**src/rtl/lfm_sample_framer.sv**
```systemverilog
// Frames the LFM generator's sample stream into a valid/ready stream with tlast.
// A one-entry hold register delays each sample so tlast lands on the final word of a chirp.
module lfm_sample_framer #(
  parameter int OUT_WIDTH      = 16,
  parameter int ADDR_W         = 6,
  parameter bit CONVERT_SIGNED = 1'b1
) (
  input  logic                 clk,
  input  logic                 rst,
  input  logic [OUT_WIDTH-1:0] in_data,
  input  logic                 in_busy,
  input  logic                 in_done,
  input  logic                 clr_ovf,
  output logic [OUT_WIDTH-1:0] m_tdata,
  output logic                 m_tvalid,
  input  logic                 m_tready,
  output logic                 m_tlast,
  output logic [ADDR_W:0]      level,
  output logic                 overflow,
  output logic [15:0]          frame_cnt
);

  localparam int DEPTH = 1 << ADDR_W;

  typedef enum logic [1:0] {S_IDLE, S_HOLD, S_FLUSH} state_t;

  state_t                state_q, state_d;
  logic                  capture, push, push_last, frame_inc;
  logic [OUT_WIDTH-1:0]  conv_data, hold_q;
  logic                  wr_v_q;
  logic [OUT_WIDTH:0]    wr_w_q;
  logic [OUT_WIDTH:0]    mem_q [DEPTH];
  logic [ADDR_W:0]       wr_ptr_q, rd_ptr_q;
  logic                  ovf_q;
  logic [15:0]           frame_q;
  logic                  full, rd_en, wr_en, drop;

  assign conv_data = CONVERT_SIGNED ? (in_data ^ {1'b1, {(OUT_WIDTH-1){1'b0}}}) : in_data;

  always_ff @(posedge clk or posedge rst) begin
    if (rst) state_q <= S_IDLE;
    else     state_q <= state_d;
  end

  always_comb begin
    state_d = state_q;
    case (state_q)
      S_IDLE:  if (in_busy) state_d = S_HOLD;
      S_HOLD: begin
        if (in_busy && in_done)  state_d = S_FLUSH;
        else if (in_done)        state_d = S_IDLE;
      end
      S_FLUSH: state_d = in_busy ? S_HOLD : S_IDLE;
      default: state_d = S_IDLE;
    endcase
  end

  always_comb begin
    capture   = 1'b0;
    push      = 1'b0;
    push_last = 1'b0;
    frame_inc = 1'b0;
    case (state_q)
      S_IDLE: begin
        capture   = in_busy;
        frame_inc = in_done && !in_busy;
      end
      S_HOLD: begin
        if (in_busy) begin
          push    = 1'b1;
          capture = 1'b1;
        end else if (in_done) begin
          push      = 1'b1;
          push_last = 1'b1;
          frame_inc = 1'b1;
        end
      end
      S_FLUSH: begin
        push      = 1'b1;
        push_last = 1'b1;
        frame_inc = 1'b1;
        capture   = in_busy;
      end
      default: ;
    endcase
  end

  // Pushes are staged one cycle before entering the FIFO.
  always_ff @(posedge clk or posedge rst) begin
    if (rst) begin
      hold_q  <= '0;
      wr_v_q  <= 1'b0;
      wr_w_q  <= '0;
      frame_q <= '0;
      ovf_q   <= 1'b0;
    end else begin
      if (capture) hold_q <= conv_data;
      wr_v_q <= push;
      wr_w_q <= {push_last, hold_q};
      if (frame_inc) frame_q <= frame_q + 16'd1;
      if (drop)         ovf_q <= 1'b1;
      else if (clr_ovf) ovf_q <= 1'b0;
    end
  end

  assign level    = wr_ptr_q - rd_ptr_q;
  assign full     = (level == (ADDR_W+1)'(DEPTH));
  assign m_tvalid = (level != '0);
  assign rd_en    = m_tvalid && m_tready;
  assign wr_en    = wr_v_q && (!full || rd_en);
  assign drop     = wr_v_q && full && !rd_en;

  always_ff @(posedge clk or posedge rst) begin
    if (rst) begin
      wr_ptr_q <= '0;
      rd_ptr_q <= '0;
    end else begin
      if (wr_en) wr_ptr_q <= wr_ptr_q + 1'b1;
      if (rd_en) rd_ptr_q <= rd_ptr_q + 1'b1;
    end
  end

  always_ff @(posedge clk) begin
    if (wr_en) mem_q[wr_ptr_q[ADDR_W-1:0]] <= wr_w_q;
  end

  assign m_tdata   = mem_q[rd_ptr_q[ADDR_W-1:0]][OUT_WIDTH-1:0];
  assign m_tlast   = mem_q[rd_ptr_q[ADDR_W-1:0]][OUT_WIDTH];
  assign overflow  = ovf_q;
  assign frame_cnt = frame_q;

endmodule

```
**config.mk**
```make
export PLATFORM = ihp-sg13g2
export DESIGN_NAME = lfm_sample_framer
export DESIGN_NICKNAME = d
export VERILOG_FILES = /design/src/rtl/lfm_sample_framer.sv
export SDC_FILE = /design/constraint.sdc
export NUM_CORES = 1
export LEC_CHECK = 0
export ABC_AREA = 1
export BUFFER_PORTS_ARGS = -buffer_cell sg13g2_buf_4
export CAP_MARGIN = 10
export CORE_UTILIZATION = 66
export DETAILED_ROUTE_END_ITERATION = 8
export PLACE_DENSITY = 0.94
export SLEW_MARGIN = 10
export SYNTH_ARGS = -nofsm -noshare
export SYNTH_HDL_FRONTEND = slang
export SYNTH_SLANG_ARGS = --single-unit
```
**constraint.sdc**
```tcl
create_clock -name clk -period 3.75 [get_ports clk]
set_input_delay 0.5625 -clock clk [delete_from_list [all_inputs] [get_ports clk]]
set_output_delay 0.5625 -clock clk [all_outputs]
set_load 0.01 [all_outputs]
```
==> impl_results.md, run 1 <==
* Metal3 Usage GRT at 26.4%
* R2R cell count at 21
* Vias in the first global route at 58600
* CTS Buf Count at 194
* Failing checks: fanout limit
* Worst R2R Start: rd_ptr_q[1]$_DFFE_PP0P_
* Final nets at 8862
* Clock latency on the worst-skew pair at 430 ps
* Peak supply drop at 0.0193 V
* I/O pins at 64
* Slew HR at 59.6%
* CTS resizes at 0
* Largest net degree at the start of global routing at 17
* Post-DRT Antenna Nets at 0
* Via Count at 62300
* Initial antenna violation count at 0
* Area leader, netlist: dfrbpq_1
* CTS sink count at 1155
* Htree depth at 5
* Seq pwr share at 45.3%
* Sw frac at 31.3%
* Syn Inst Count at 7216
* Setup TNS at 0 ps
* Unrepaired setup endpoints after global routing: false
* DR iter-0 viols at 8408
* Tcrit/Tclk final at 96.8%
* Status: finished, violations left
* Commonest cells post-synth: nand3_1 (1725), nand2_2 (1193), nand2_1 (1183), dfrbpq_1 (1155), nand2b_1 (504)
* Core area at 0.177 mm2
* Post-synthesis sequential area ratio at 47.8%
* Critical Path Max Stage Delay at 290 ps
* Crit path max fanout at 8
* Worst path slowest cell: inv_1
* Clock root buffer master: buf_16
* Mapped cell area at 0.118 mm2
* Pre-CTS setup slack at 830 ps
* Max Root-Sink Buffers at 4
* Count leader, synth: nand3_1
* Final setup violation count at 0
* Pwr Density at 367 mW/mm2
* Syn Area/Cell at 16.4 um2
* Pins over their fanout limit at 1
* Die area at 0.210 mm2
* Worst Path Arrival at 3070 ps
* Main area contributors after synthesis: dfrbpq_1 (48%), nand3_1 (13%), nand2_2 (11%), nand2_1 (7.3%), buf_16 (5.6%)
* Pint at 33.1 mW
* Routed wire length at 314 mm
* Hold_buf cts at 0
* Share of cells above drive strength 1 at 17.3%
* Detailed-route vias per instance at 7.04
* Final min period at 3630 ps
* Final Hold Violating Endpoints at 0
* Buffers added on ports at 63
* Flops & latches, synth at 1155
* Yosys Warn Count at 1
* Drc violations at 0
* Total track usage at 18.8%
* Flop2flop setup slack at 570 ps
* Die X at 458 um
* Starting density of the core at 66.7%
* Residual overflow from global routing at 0
* Diode count at 0
* Hold Path Class: reg -> reg
* CP endpoint kind: primary output
* CP Launch Type: flip-flop
* Synth cell types at 33
* Area grow syn2layout at 11.0%
* Crit path setup slack, layout at 119 ps
* Most used routing layer: Metal2
* Max cap viols at 0
* FP Rows at 111
* DP Wirelength at 207 mm
* Most used cell, CP: nand3_1
* Metal2 usage at 45.2%
* Leak pwr at 3980 nW
* First drt pass iteration count at 5
* Clk_skew at 14.3 ps
* RD Place Congestion at 0.551
* Post-synth top area share at 47.8%
* Tap Count at 0
* CP Capture Point: m_tdata[9]
* Clock-pin slew on the worst setup and hold paths at 30 ps
* Fillers at 6548
* Metal4 Track Usage GR at 5.00%
* CP required at 3190 ps
* Setup CP Type: reg -> out
* Routed len/inst at 35.4 um
* Setup bufs post-CTS at 0
* Fmax at 275 MHz
* Net switching power at 15.1 mW
* Crit path cell chain: buf_1 > nand2_1 > inv_1 > buf_8 > buf_2 > buf_1 > buf_2 > buf_1 > a21oi_1 > nand3_1 > nand3_1 > nand3_1 > nand3_1 > nand2_1 > buf_4
* Critical Path Start: rd_ptr_q[0]$_DFFE_PP0P_
* Final Util at 74.0%
* Comb pwr share at 29.1%
* Die height at 458 um
* Min Hold Slack at 205 ps
* Critical R2R Capture: mem_q[18][13]$_DFFE_PP_
* Top_reg_cell synth: dfrbpq_1
* Worst Tran Pin Value at 1010 ps
* CTS tree: built
* Slew Limit Fails at 0
* First-pass GRT wire length at 463 mm
* Clock power frac at 25.6%
metrics by stage:
stage               std cells  cell area, um2  power [mW]
global placement         8644          122000        34.0
CTS                      8854          131000        47.4
global route             8854          131000        49.4
floorplan                8303          126000        30.1
detailed placement       8644          122000        34.6
finish                   8854          131000        48.2
final cells by class:
cell class / instances / area, um2 / share of cell area (%)
Tie cell: 1088 / 7900 / 6.01
Sequential cell: 1155 / 56600 / 43.1
Clock buffer: 210 / 9530 / 7.25
Timing Repair Buffer: 1093 / 8590 / 6.54
Inverter: 77 / 439 / 0.334
Multi-Input combinational cell: 5231 / 48300 / 36.8
worst min path at each step:
stage | depth (start not counted) | start | to
after floorplan | 0 | hold_q[0]$_DFFE_PP0P_ | wr_w_q[0]$_DFF_PP0_
after global placement | 0 | hold_q[14]$_DFFE_PP0P_ | wr_w_q[14]$_DFF_PP0_
after detailed placement | 0 | hold_q[3]$_DFFE_PP0P_ | wr_w_q[3]$_DFF_PP0_
after CTS | 0 | hold_q[9]$_DFFE_PP0P_ | wr_w_q[9]$_DFF_PP0_
after global routing | 2 | in_data[15] | hold_q[15]$_DFFE_PP0P_
final | 0 | hold_q[7]$_DFFE_PP0P_ | wr_w_q[7]$_DFF_PP0_
layer usage:
metal | wire length (um) | part of all wire [%]
Metal5 | 5130 | 1.6
Metal4 | 52800 | 17
Metal3 | 123000 | 39
Metal2 | 133000 | 42
worst max-delay path: cells and delay by family (launching register included):
kind,cells,cell delay (ps)
buffers and inverters,8,1610
AO/OA/AOI/OAI,1,120
flip-flops,1,230
AND/OR/NAND/NOR,6,670
logic make-up (layout without fill, tap and decap cells):
logic type	after synthesis	count (layout)	synth area share, %
multiplexers	22	22	0.337
AO/OA/AOI/OAI	411	411	3.39
flip-flops	1155	1155	47.8
XOR/XNOR	32	32	0.393
buffers and inverters	829	1380	11.4
other	1	1088	0.00613
AND/OR/NAND/NOR	4766	4766	36.7
power groups by stage:
| stage | logic [mW] | registers (mW) | clock network [mW] |
|---|---|---|---|
| after detailed placement | 12.8 | 21.8 | 0 |
| after floorplan | 8.76 | 21.3 | 0 |
| after global routing | 14.8 | 22.0 | 12.7 |
| after CTS | 13.4 | 21.8 | 12.2 |
| final | 14.0 | 21.8 | 12.3 |
| after global placement | 12.3 | 21.7 | 0 |
sequential cells by signal, indices dropped and copies added, names as in the netlist:
| register | flops |
|---|---|
| frame_cnt | 16 |
| overflow | 1 |
| state_q | 2 |
| wr_ptr_q | 7 |
| wr_v_q | 1 |
| mem_q | 1088 |
| wr_w_q | 17 |
| hold_q | 16 |
| rd_ptr_q | 7 |
layout by cell type, fill, tap and decap left out:
cell / instances
nor2b_2: 1
and3_1: 2
nor2_2: 5
inv_4: 1
a21o_1: 2
nand2b_1: 504
buf_1: 980
nand4_1: 64
buf_4: 67
tiehi: 1088
and2_1: 6
a221oi_1: 19
xnor2_1: 22
dfrbpq_1: 1155
nand3b_1: 1
nand2_2: 1193
buf_2: 40
inv_2: 1
a21oi_1: 209
inv_1: 74
nor2b_1: 12
a22oi_1: 97
o21ai_1: 84
buf_16: 210
buf_8: 6
nand2_1: 1183
nor3_1: 27
mux2_1: 22
nand3_1: 1725
nor3_2: 8
nor2_1: 35
inv_8: 1
xor2_1: 10
No activity file was read; power rests on OpenSTA's default activity.
==> run 2, diff against run 1 <==
ABC_AREA = default   (was 1)
CORE_UTILIZATION = 56   (was 66)
PLACE_DENSITY = 0.86   (was 0.94)
clock period = 2.9 ns   (was 3.75 ns; I/O delays follow)
==> run 2 against run 1 <==
Effect of this change: count of clock-buffer cells in the layout unchanged; largest cell class unchanged; register-to-register slack got worse by 410 ps; non-clock buffer count decreased by 551; clock power increased by 26%; the run still ends with fanout limit unresolved; setup slack improved by 38 ps.
==> impl_results.md, run 2 <==
* Status: finished, violations left (unchanged)
* Failing checks: fanout limit (unchanged)
* Pwr Density at 492 mW/mm2 (was 367 mW/mm2)
* Net switching power at 11.4 mW (was 15.1 mW)
* Pre-CTS setup slack at 174 ps (was 830 ps)
* Tcrit/Tclk final at 94.6%
* Final min period at 2740 ps
* Hold Path Class: in -> reg (was reg -> reg)
* Count leader, synth: dfrbpq_1 (was nand3_1)
* Unrepaired setup endpoints after global routing: true (was false)
* Post-synthesis mux area share at 33.2% (was 0.337%)
* Drc violations at 0 (unchanged)
* CTS Buf Count at 194 (unchanged)
* Syn Area/Cell at 29.9 um2 (was 16.4 um2)
* Max Root-Sink Buffers at 4 (unchanged)
* Largest family of logic cells by synthesized area: multiplexers (was simple AND/OR/NAND/NOR gates)
* Post-synth top area share at 56.7% (was 47.8%)
* Worst Path Arrival at 3030 ps (was 3070 ps)
* Clock latency on the worst-skew pair at 420 ps (was 430 ps)
* Mapped cell area at 0.0998 mm2 (was 0.118 mm2)
* CP Launch Type: flip-flop (unchanged)
* Routed len/inst at 36.2 um (was 35.4 um)
* Family with the most delay on the worst path: simple AND/OR/NAND/NOR gates (was buffers and inverters)
* Fillers at 7134 (was 6548)
* CP endpoint kind: flip-flop (was primary output)
* Peak supply drop at 0.00983 V (was 0.0193 V)
* CP required at 3190 ps (about the same)
* First-pass GRT wire length at 259 mm (was 463 mm)
* I/O pins at 64 (unchanged)
* RD Place Congestion at 0.495 (was 0.551)
* Crit path cell chain: nor2b_2 > a221oi_1 > o21ai_1 > nand3b_1 > nand3_1 > nand4_1 > buf_2 > nand4_1 > buf_2 > mux2_1 (was buf_1 > nand2_1 > inv_1 > buf_8 > buf_2 > buf_1 > buf_2 > buf_1 > a21oi_1 > nand3_1 > nand3_1 > nand3_1 > nand3_1 > nand2_1 > buf_4)
* Die area at 0.209 mm2 (was 0.210 mm2)
* Max reg flops at 1088 (unchanged)
* Slew HR at 65.1% (was 59.6%)
* Crit path setup slack, layout at 157 ps (was 119 ps)
* Comb pwr share at 23.4% (was 29.1%)
* Critical Path Max Stage Delay at 720 ps (was 290 ps)
* Final setup violation count at 0 (unchanged)
* Yosys Warn Count at 1 (unchanged)
* Htree depth at 5 (unchanged)
* Area leader, netlist: dfrbpq_1 (unchanged)
* Diode count at 0 (unchanged)
* Initial antenna violation count at 0 (unchanged)
* Seq pwr share at 49.4% (was 45.3%)
* Clk_skew at 8.50 ps (was 14.3 ps)
* Final Hold Violating Endpoints at 0 (unchanged)
* Flops & latches, synth at 1155 (unchanged)
* Hold_buf cts at 0 (unchanged)
* Syn Inst Count at 3338 (was 7216)
* Post-synthesis sequential area ratio at 56.7% (was 47.8%)
* Worst hold path startpoint: in_done (was hold_q[7]$_DFFE_PP0P_)
* Detailed-route vias per instance at 6.35 (was 7.04)
* Synth cell types at 35 (was 33)
* Post-synthesis xor/xnor area fraction at 0.596% (was 0.393%)
* Buffers added on ports at 63 (unchanged)
* First drt pass iteration count at 5 (unchanged)
* Max cap viols at 0 (unchanged)
* Crit path max fanout at 8 (unchanged)
* Min Hold Slack at 204 ps (was 205 ps)
* Core area at 0.177 mm2 (about the same)
* Critical Path Start: rd_ptr_q[0]$_DFFE_PP0P_ (unchanged)
* Share of cells above drive strength 1 at 10.3% (was 17.3%)
* Leak pwr at 4780 nW (was 3980 nW)
* Final nets at 4793 (was 8862)
* Die height at 457 um (was 458 um)
* Simple-Gate Fraction of Synth Area at 2.24% (was 36.7%)
* CTS sink count at 1155 (unchanged)
* Setup CP Type: reg -> reg (was reg -> out)
* Main area contributors after synthesis: dfrbpq_1 (57%), mux2_1 (20%), mux4_1 (13%), buf_16 (2.9%), buf_8 (1.7%) (was dfrbpq_1 (48%), nand3_1 (13%), nand2_2 (11%), nand2_1 (7.3%), buf_16 (5.6%))
* Total track usage at 10.5% (was 18.8%)
* Vias in the first global route at 33000 (was 58600)
* Pins over their fanout limit at 1 (unchanged)
* Commonest cells post-synth: dfrbpq_1 (1155), mux2_1 (1122), mux4_1 (335), buf_1 (228), buf_8 (74) (was nand3_1 (1725), nand2_2 (1193), nand2_1 (1183), dfrbpq_1 (1155), nand2b_1 (504))
* Die X at 457 um (was 458 um)
* Slew Limit Fails at 0 (unchanged)
* Area grow syn2layout at 16.0% (was 11.0%)
* Pint at 45.5 mW (was 33.1 mW)
* Worst path slowest cell: nand4_1 (was inv_1)
* Post-DRT Antenna Nets at 0 (unchanged)
* DR iter-0 viols at 1544 (was 8408)
* Sw frac at 20.0% (was 31.3%)
* Worst Tran Pin Value at 874 ps (was 1010 ps)
* FP Rows at 111 (unchanged)
* DP Wirelength at 126 mm (was 207 mm)
* Clock-pin slew on the worst setup and hold paths at 20 ps (was 30 ps)
* Worst R2R Start: rd_ptr_q[0]$_DFFE_PP0P_ (was rd_ptr_q[1]$_DFFE_PP0P_)
* Fmax at 365 MHz
* Tap Count at 0 (unchanged)
* Routed wire length at 173 mm (was 314 mm)
* Clock power frac at 27.2% (was 25.6%)
* CP bufs+invs at 2 (was 8)
* Starting density of the core at 56.4% (was 66.7%)
* Compound-Gate Fraction of Synth Area at 0.600% (was 3.39%)
* Largest net degree at the start of global routing at 17 (unchanged)
* Clock root buffer master: buf_16 (unchanged)
* CTS tree: built (unchanged)
* Via Count at 30400 (was 62300)
* Most frequent cells in the layout: dfrbpq_1 (1154), mux2_1 (1122), tiehi (1088) (was nand3_1 (1725), nand2_2 (1193), nand2_1 (1183))
* Commonest non-fill, non-tap cell in the layout: dfrbpq_1 (was nand3_1)
* Top_reg_cell synth: dfrbpq_1 (unchanged)
* Residual overflow from global routing at 0 (unchanged)
[run 2: cell types whose count changed in the layout (fill, tap and decap cells not counted), moves of 169 or more]
cell      before   now
nand2_1     1183    33
nand3_1     1725    24
a21oi_1      209    40
nand2b_1     504    15
mux2_1        22  1122
buf_1        980   308
mux4_1         0   335
nand2_2     1193     0
[run 2: cells by family (layout without fill, tap and decap cells)]
group,Yosys count,count (layout)
compound gates,65,65
xor+xnor,41,41
buf+inv,403,763
flops,1155,1155
mux,1457,1457
other cells,1,1088
simple gates,216,216
[run 2: worst register-to-register path, stage delays in order (launching register included)]
cell,delay (ps)
dfrbpq_1,220
nor2b_2,160
a221oi_1,100
o21ai_1,260
nand3b_1,140
nand3_1,260
nand4_1,100
buf_2,160
nand4_1,720
buf_2,310
mux2_1,170
[run 2: worst paths after layout]
check                                     endpoint  slack [ps]  cells past startpoint
setup / recovery           mem_q[53][16]$_DFFE_PP_         160                     10
setup reg to reg           mem_q[53][16]$_DFFE_PP_         160                     10
max in group asynchronous  wr_ptr_q[3]$_DFFE_PP0P_        1980                      4
hold / removal                wr_w_q[16]$_DFF_PP0_         200                      3
hold reg to reg                wr_w_q[6]$_DFF_PP0_         200                      0
min in group asynchronous      wr_w_q[2]$_DFF_PP0_         330                      2
[run 2: area by class of cell]
cell class,instances,area [um2],share of cell area (%)
clock buffers,210,9530,8.23
repair buffers,542,5080,4.39
inverters,11,61.7,0.0533
tie cells,1088,7900,6.82
flip-flops and latches,1155,56600,48.9
multi-input cells,1779,36600,31.6
[run 2: power groups by stage]
stage | combinational, mW | sequential, mW | clock (mW)
2_1_floorplan | 10.7 | 27.5 | 0
3_3_place_gp | 12.9 | 28.1 | 0
3_5_place_dp | 13.1 | 28.2 | 0
4_1_cts | 13.3 | 28.1 | 15.5
5_1_grt | 14.1 | 28.3 | 16.1
6_report | 13.3 | 28.1 | 15.5
[run 2: metal layers]
| metal | wire length [um] | up-vias | global-route usage, % | part of all wire, % |
|---|---|---|---|---|
| Metal1 | - | 15400 | - | - |
| Metal5 | 825 | - | 0.157 | 0.48 |
| Metal3 | 72300 | 572 | 16.1 | 42 |
| Metal4 | 4230 | 40 | 0.402 | 2.4 |
| Metal2 | 95800 | 14400 | 26.5 | 55 |
[run 2: metrics by stage]
stage                     instances  cell area, um2  power (mW)  utilization (%)  setup TNS [ps]
after floorplan                4425          108000        38.2                -               0
after global placement         4575          106000        40.9             59.9               0
after detailed placement       4575          106000        41.3             59.9               0
after CTS                      4785          116000        56.8             65.4               0
after global routing           4785          116000        58.5             65.4           -67.5
final                          4785          116000        56.9             65.4               0
[run 2: timing repair]
action | CTS | global route
pin swaps | 0 | 1
setup endpoints to repair | 17 | 16
resized for setup | 55 | 41
setup buffers | 0 | 0
==> run 3, diff against run 2 <==
CORE_UTILIZATION = 45   (was 56)
PLACE_DENSITY = 0.73   (was 0.86)
==> run 3 against run 2 <==
Effect of this change: the run still ends with fanout limit unresolved; non-clock buffer count is 16 higher; clock skew is 2.3 ps higher; register-to-register slack better by 30 ps; sequential power hardly changed; via count is 2.3% lower; critical endpoint is now mem_q[63][7]$_DFFE_PP_.
==> impl_results.md, run 3 (synthesis gave the netlist of run 2 again) <==
* Clk_skew at 10.8 ps (was 8.50 ps)
* Diode count at 0 (unchanged)
* Pwr Density at 492 mW/mm2 (about the same)
* Metal2 WL at 94.8 mm (was 95.8 mm)
* Die X at 506 um (was 457 um)
* Fillers at 10900 (was 7134)
* Post-DRT Antenna Nets at 0 (unchanged)
* Max reg flops at 1088 (unchanged)
* CTS sink count at 1155 (unchanged)
* Slew Limit Fails at 0 (unchanged)
* Max cap viols at 0 (unchanged)
* Initial antenna violation count at 0 (unchanged)
* Clock root buffer master: buf_16 (unchanged)
* Final min period at 2710 ps (was 2740 ps)
* Final setup violation count at 0 (unchanged)
* Clock-pin slew on the worst setup and hold paths at 20 ps (about the same)
* WL Metal3 at 78.0 mm (was 72.3 mm)
* Worst hold path startpoint: hold_q[3]$_DFFE_PP0P_ (was in_done)
* Final Hold Violating Endpoints at 0 (unchanged)
* Pins over their fanout limit at 1 (unchanged)
* Detailed-route vias per instance at 6.18 (was 6.35)
* Tap Count at 0 (unchanged)
* CP required at 3190 ps (about the same)
* Leak pwr at 7410 nW (was 4780 nW)
* CP endpoint kind: flip-flop (unchanged)
* Worst Path Arrival at 3000 ps (was 3030 ps)
* R2R cell count at 11 (was 10)
* Area grow syn2layout at 16.2% (was 16.0%)
* Hold Path Class: reg -> reg (was in -> reg)
* Clock latency on the worst-skew pair at 420 ps (about the same)
* CTS tree: built (unchanged)
* RD Place Congestion at 0.475 (was 0.495)
* Routed wire length at 176 mm (was 173 mm)
* Setup bufs post-CTS at 0 (unchanged)
* Largest net degree at the start of global routing at 17 (unchanged)
* Tcrit/Tclk final at 93.4% (was 94.6%)
* Top Metal Used: Metal5 (unchanged)
* Worst R2R Start: rd_ptr_q[0]$_DFFE_PP0P_ (unchanged)
* Residual overflow from global routing at 0 (unchanged)
* Via Count at 29700 (was 30400)
* Buffers added on ports at 63 (unchanged)
* Starting density of the core at 45.3% (was 56.4%)
* Drc violations at 0 (unchanged)
* I/O pins at 64 (unchanged)
* DR iter-0 viols at 1229 (was 1544)
* Max Root-Sink Buffers at 4 (unchanged)
* Hold path depth at 0 (was 3)
* First drt pass iteration count at 5 (unchanged)
* First-pass GRT wire length at 260 mm (was 259 mm)
* Setup TNS at 0 ps (unchanged)
* Setup CP Type: reg -> reg (unchanged)
* Final nets at 4809 (was 4793)
* Total track usage at 8.75% (was 10.5%)
* Critical Path Start: rd_ptr_q[0]$_DFFE_PP0P_ (unchanged)
* Hold Path Sink: wr_w_q[3]$_DFF_PP0_ (was wr_w_q[16]$_DFF_PP0_)
* Status: finished, violations left (unchanged)
* Htree depth at 5 (unchanged)
* Overall Power at 57.0 mW (was 56.9 mW)
* Die height at 506 um (was 457 um)
* Critical R2R Capture: mem_q[63][7]$_DFFE_PP_ (was mem_q[53][16]$_DFFE_PP_)
* Vias in the first global route at 32500 (was 33000)
* Core area at 0.220 mm2 (was 0.177 mm2)
* Fmax at 369 MHz (was 365 MHz)
* FP Rows at 124 (was 111)
* Slew HR at 65.7% (was 65.1%)
* Hold_buf cts at 0 (unchanged)
* Peak supply drop at 0.0143 V (was 0.00983 V)
* Crit path max fanout at 8 (unchanged)
* CTS Buf Count at 194 (unchanged)
* CP Launch Type: flip-flop (unchanged)
* DP Wirelength at 132 mm (was 126 mm)
* Commonest non-fill, non-tap cell in the layout: dfrbpq_1 (unchanged)
* Die area at 0.256 mm2 (was 0.209 mm2)
* Share of cells above drive strength 1 at 10.3% (about the same)
* Failing checks: fanout limit (unchanged)
* Most frequent cells in the layout: dfrbpq_1 (1154), mux2_1 (1122), tiehi (1088) (unchanged)
* Worst Tran Pin Value at 859 ps (was 874 ps)
* Metal4 WL at 2.69 mm (was 4.23 mm)
* Flop2flop setup slack at 190 ps (was 160 ps)
* Routed len/inst at 36.6 um (was 36.2 um)
## run 3: cell types whose count changed in the layout (fill, tap and decap cells not counted)
cell,previous run,this run
nor2_2,1,2
buf_4,100,99
buf_1,308,330
buf_2,122,108
a21oi_2,2,9
nor2_1,19,18
buf_8,12,21
a21oi_1,40,33
## run 3: worst max-delay path by stage
stage,to,slack (ps),cells past startpoint
5_1_grt,m_tdata[14],-20,11
2_1_floorplan,m_tdata[1],780,7
4_1_cts,m_tdata[4],1,9
3_5_place_dp,m_tdata[12],110,8
6_report,mem_q[63][7]$_DFFE_PP_,190,11
3_3_place_gp,m_tdata[12],110,8
## run 3: layer usage
metal,vias to the layer above,track usage (%)
Metal5,-,0
Metal4,8,0.103
Metal2,13900,21.3
Metal3,332,14.2
Metal1,15400,-
## run 3: final cells by class
type	instances	area [um2]	area share [%]
clock buffers	210	9530	8.21
inverters	11	61.7	0.0532
multi-input cells	1779	36600	31.6
flip-flops and latches	1155	56600	48.8
tie cells	1088	7900	6.81
repair buffers	558	5310	4.58
## run 3: critical path, stage by stage, from the launching register on
cell and delay, ps:
dfrbpq_2 220, nor2b_2 110, a221oi_1 180, buf_1 160, nor2_1 60, o21ai_1 150, mux2_1 240, and4_2 200
buf_2 160, nor3_1 670, buf_8 270, mux2_1 170
## run 3: through the flow
step	hold slack [ps]	cell area [um2]	setup WS (ps)	util (%)	std cells
after floorplan	193	108000	777	-	4425
after global placement	198	106000	107	48.1	4591
after detailed placement	201	106000	111	48.1	4591
after CTS	98.2	116000	0.971	52.5	4801
after global routing	77.3	116000	-16.9	52.6	4801
final	205	116000	192	52.6	4801
## run 3: report_power, final
| group | internal [mW] | switching, mW |
|---|---|---|
| clock | 10.5 | 4.97 |
| combinational | 8.42 | 5.10 |
| sequential | 26.6 | 1.35 |
| total | 45.6 | 11.4 |
## run 3: what timing repair did
item	CTS	global route
endpoints found under the setup margin	17	19
pin swaps	3	4
resized for setup	85	40
hold endpoints to repair	0	0
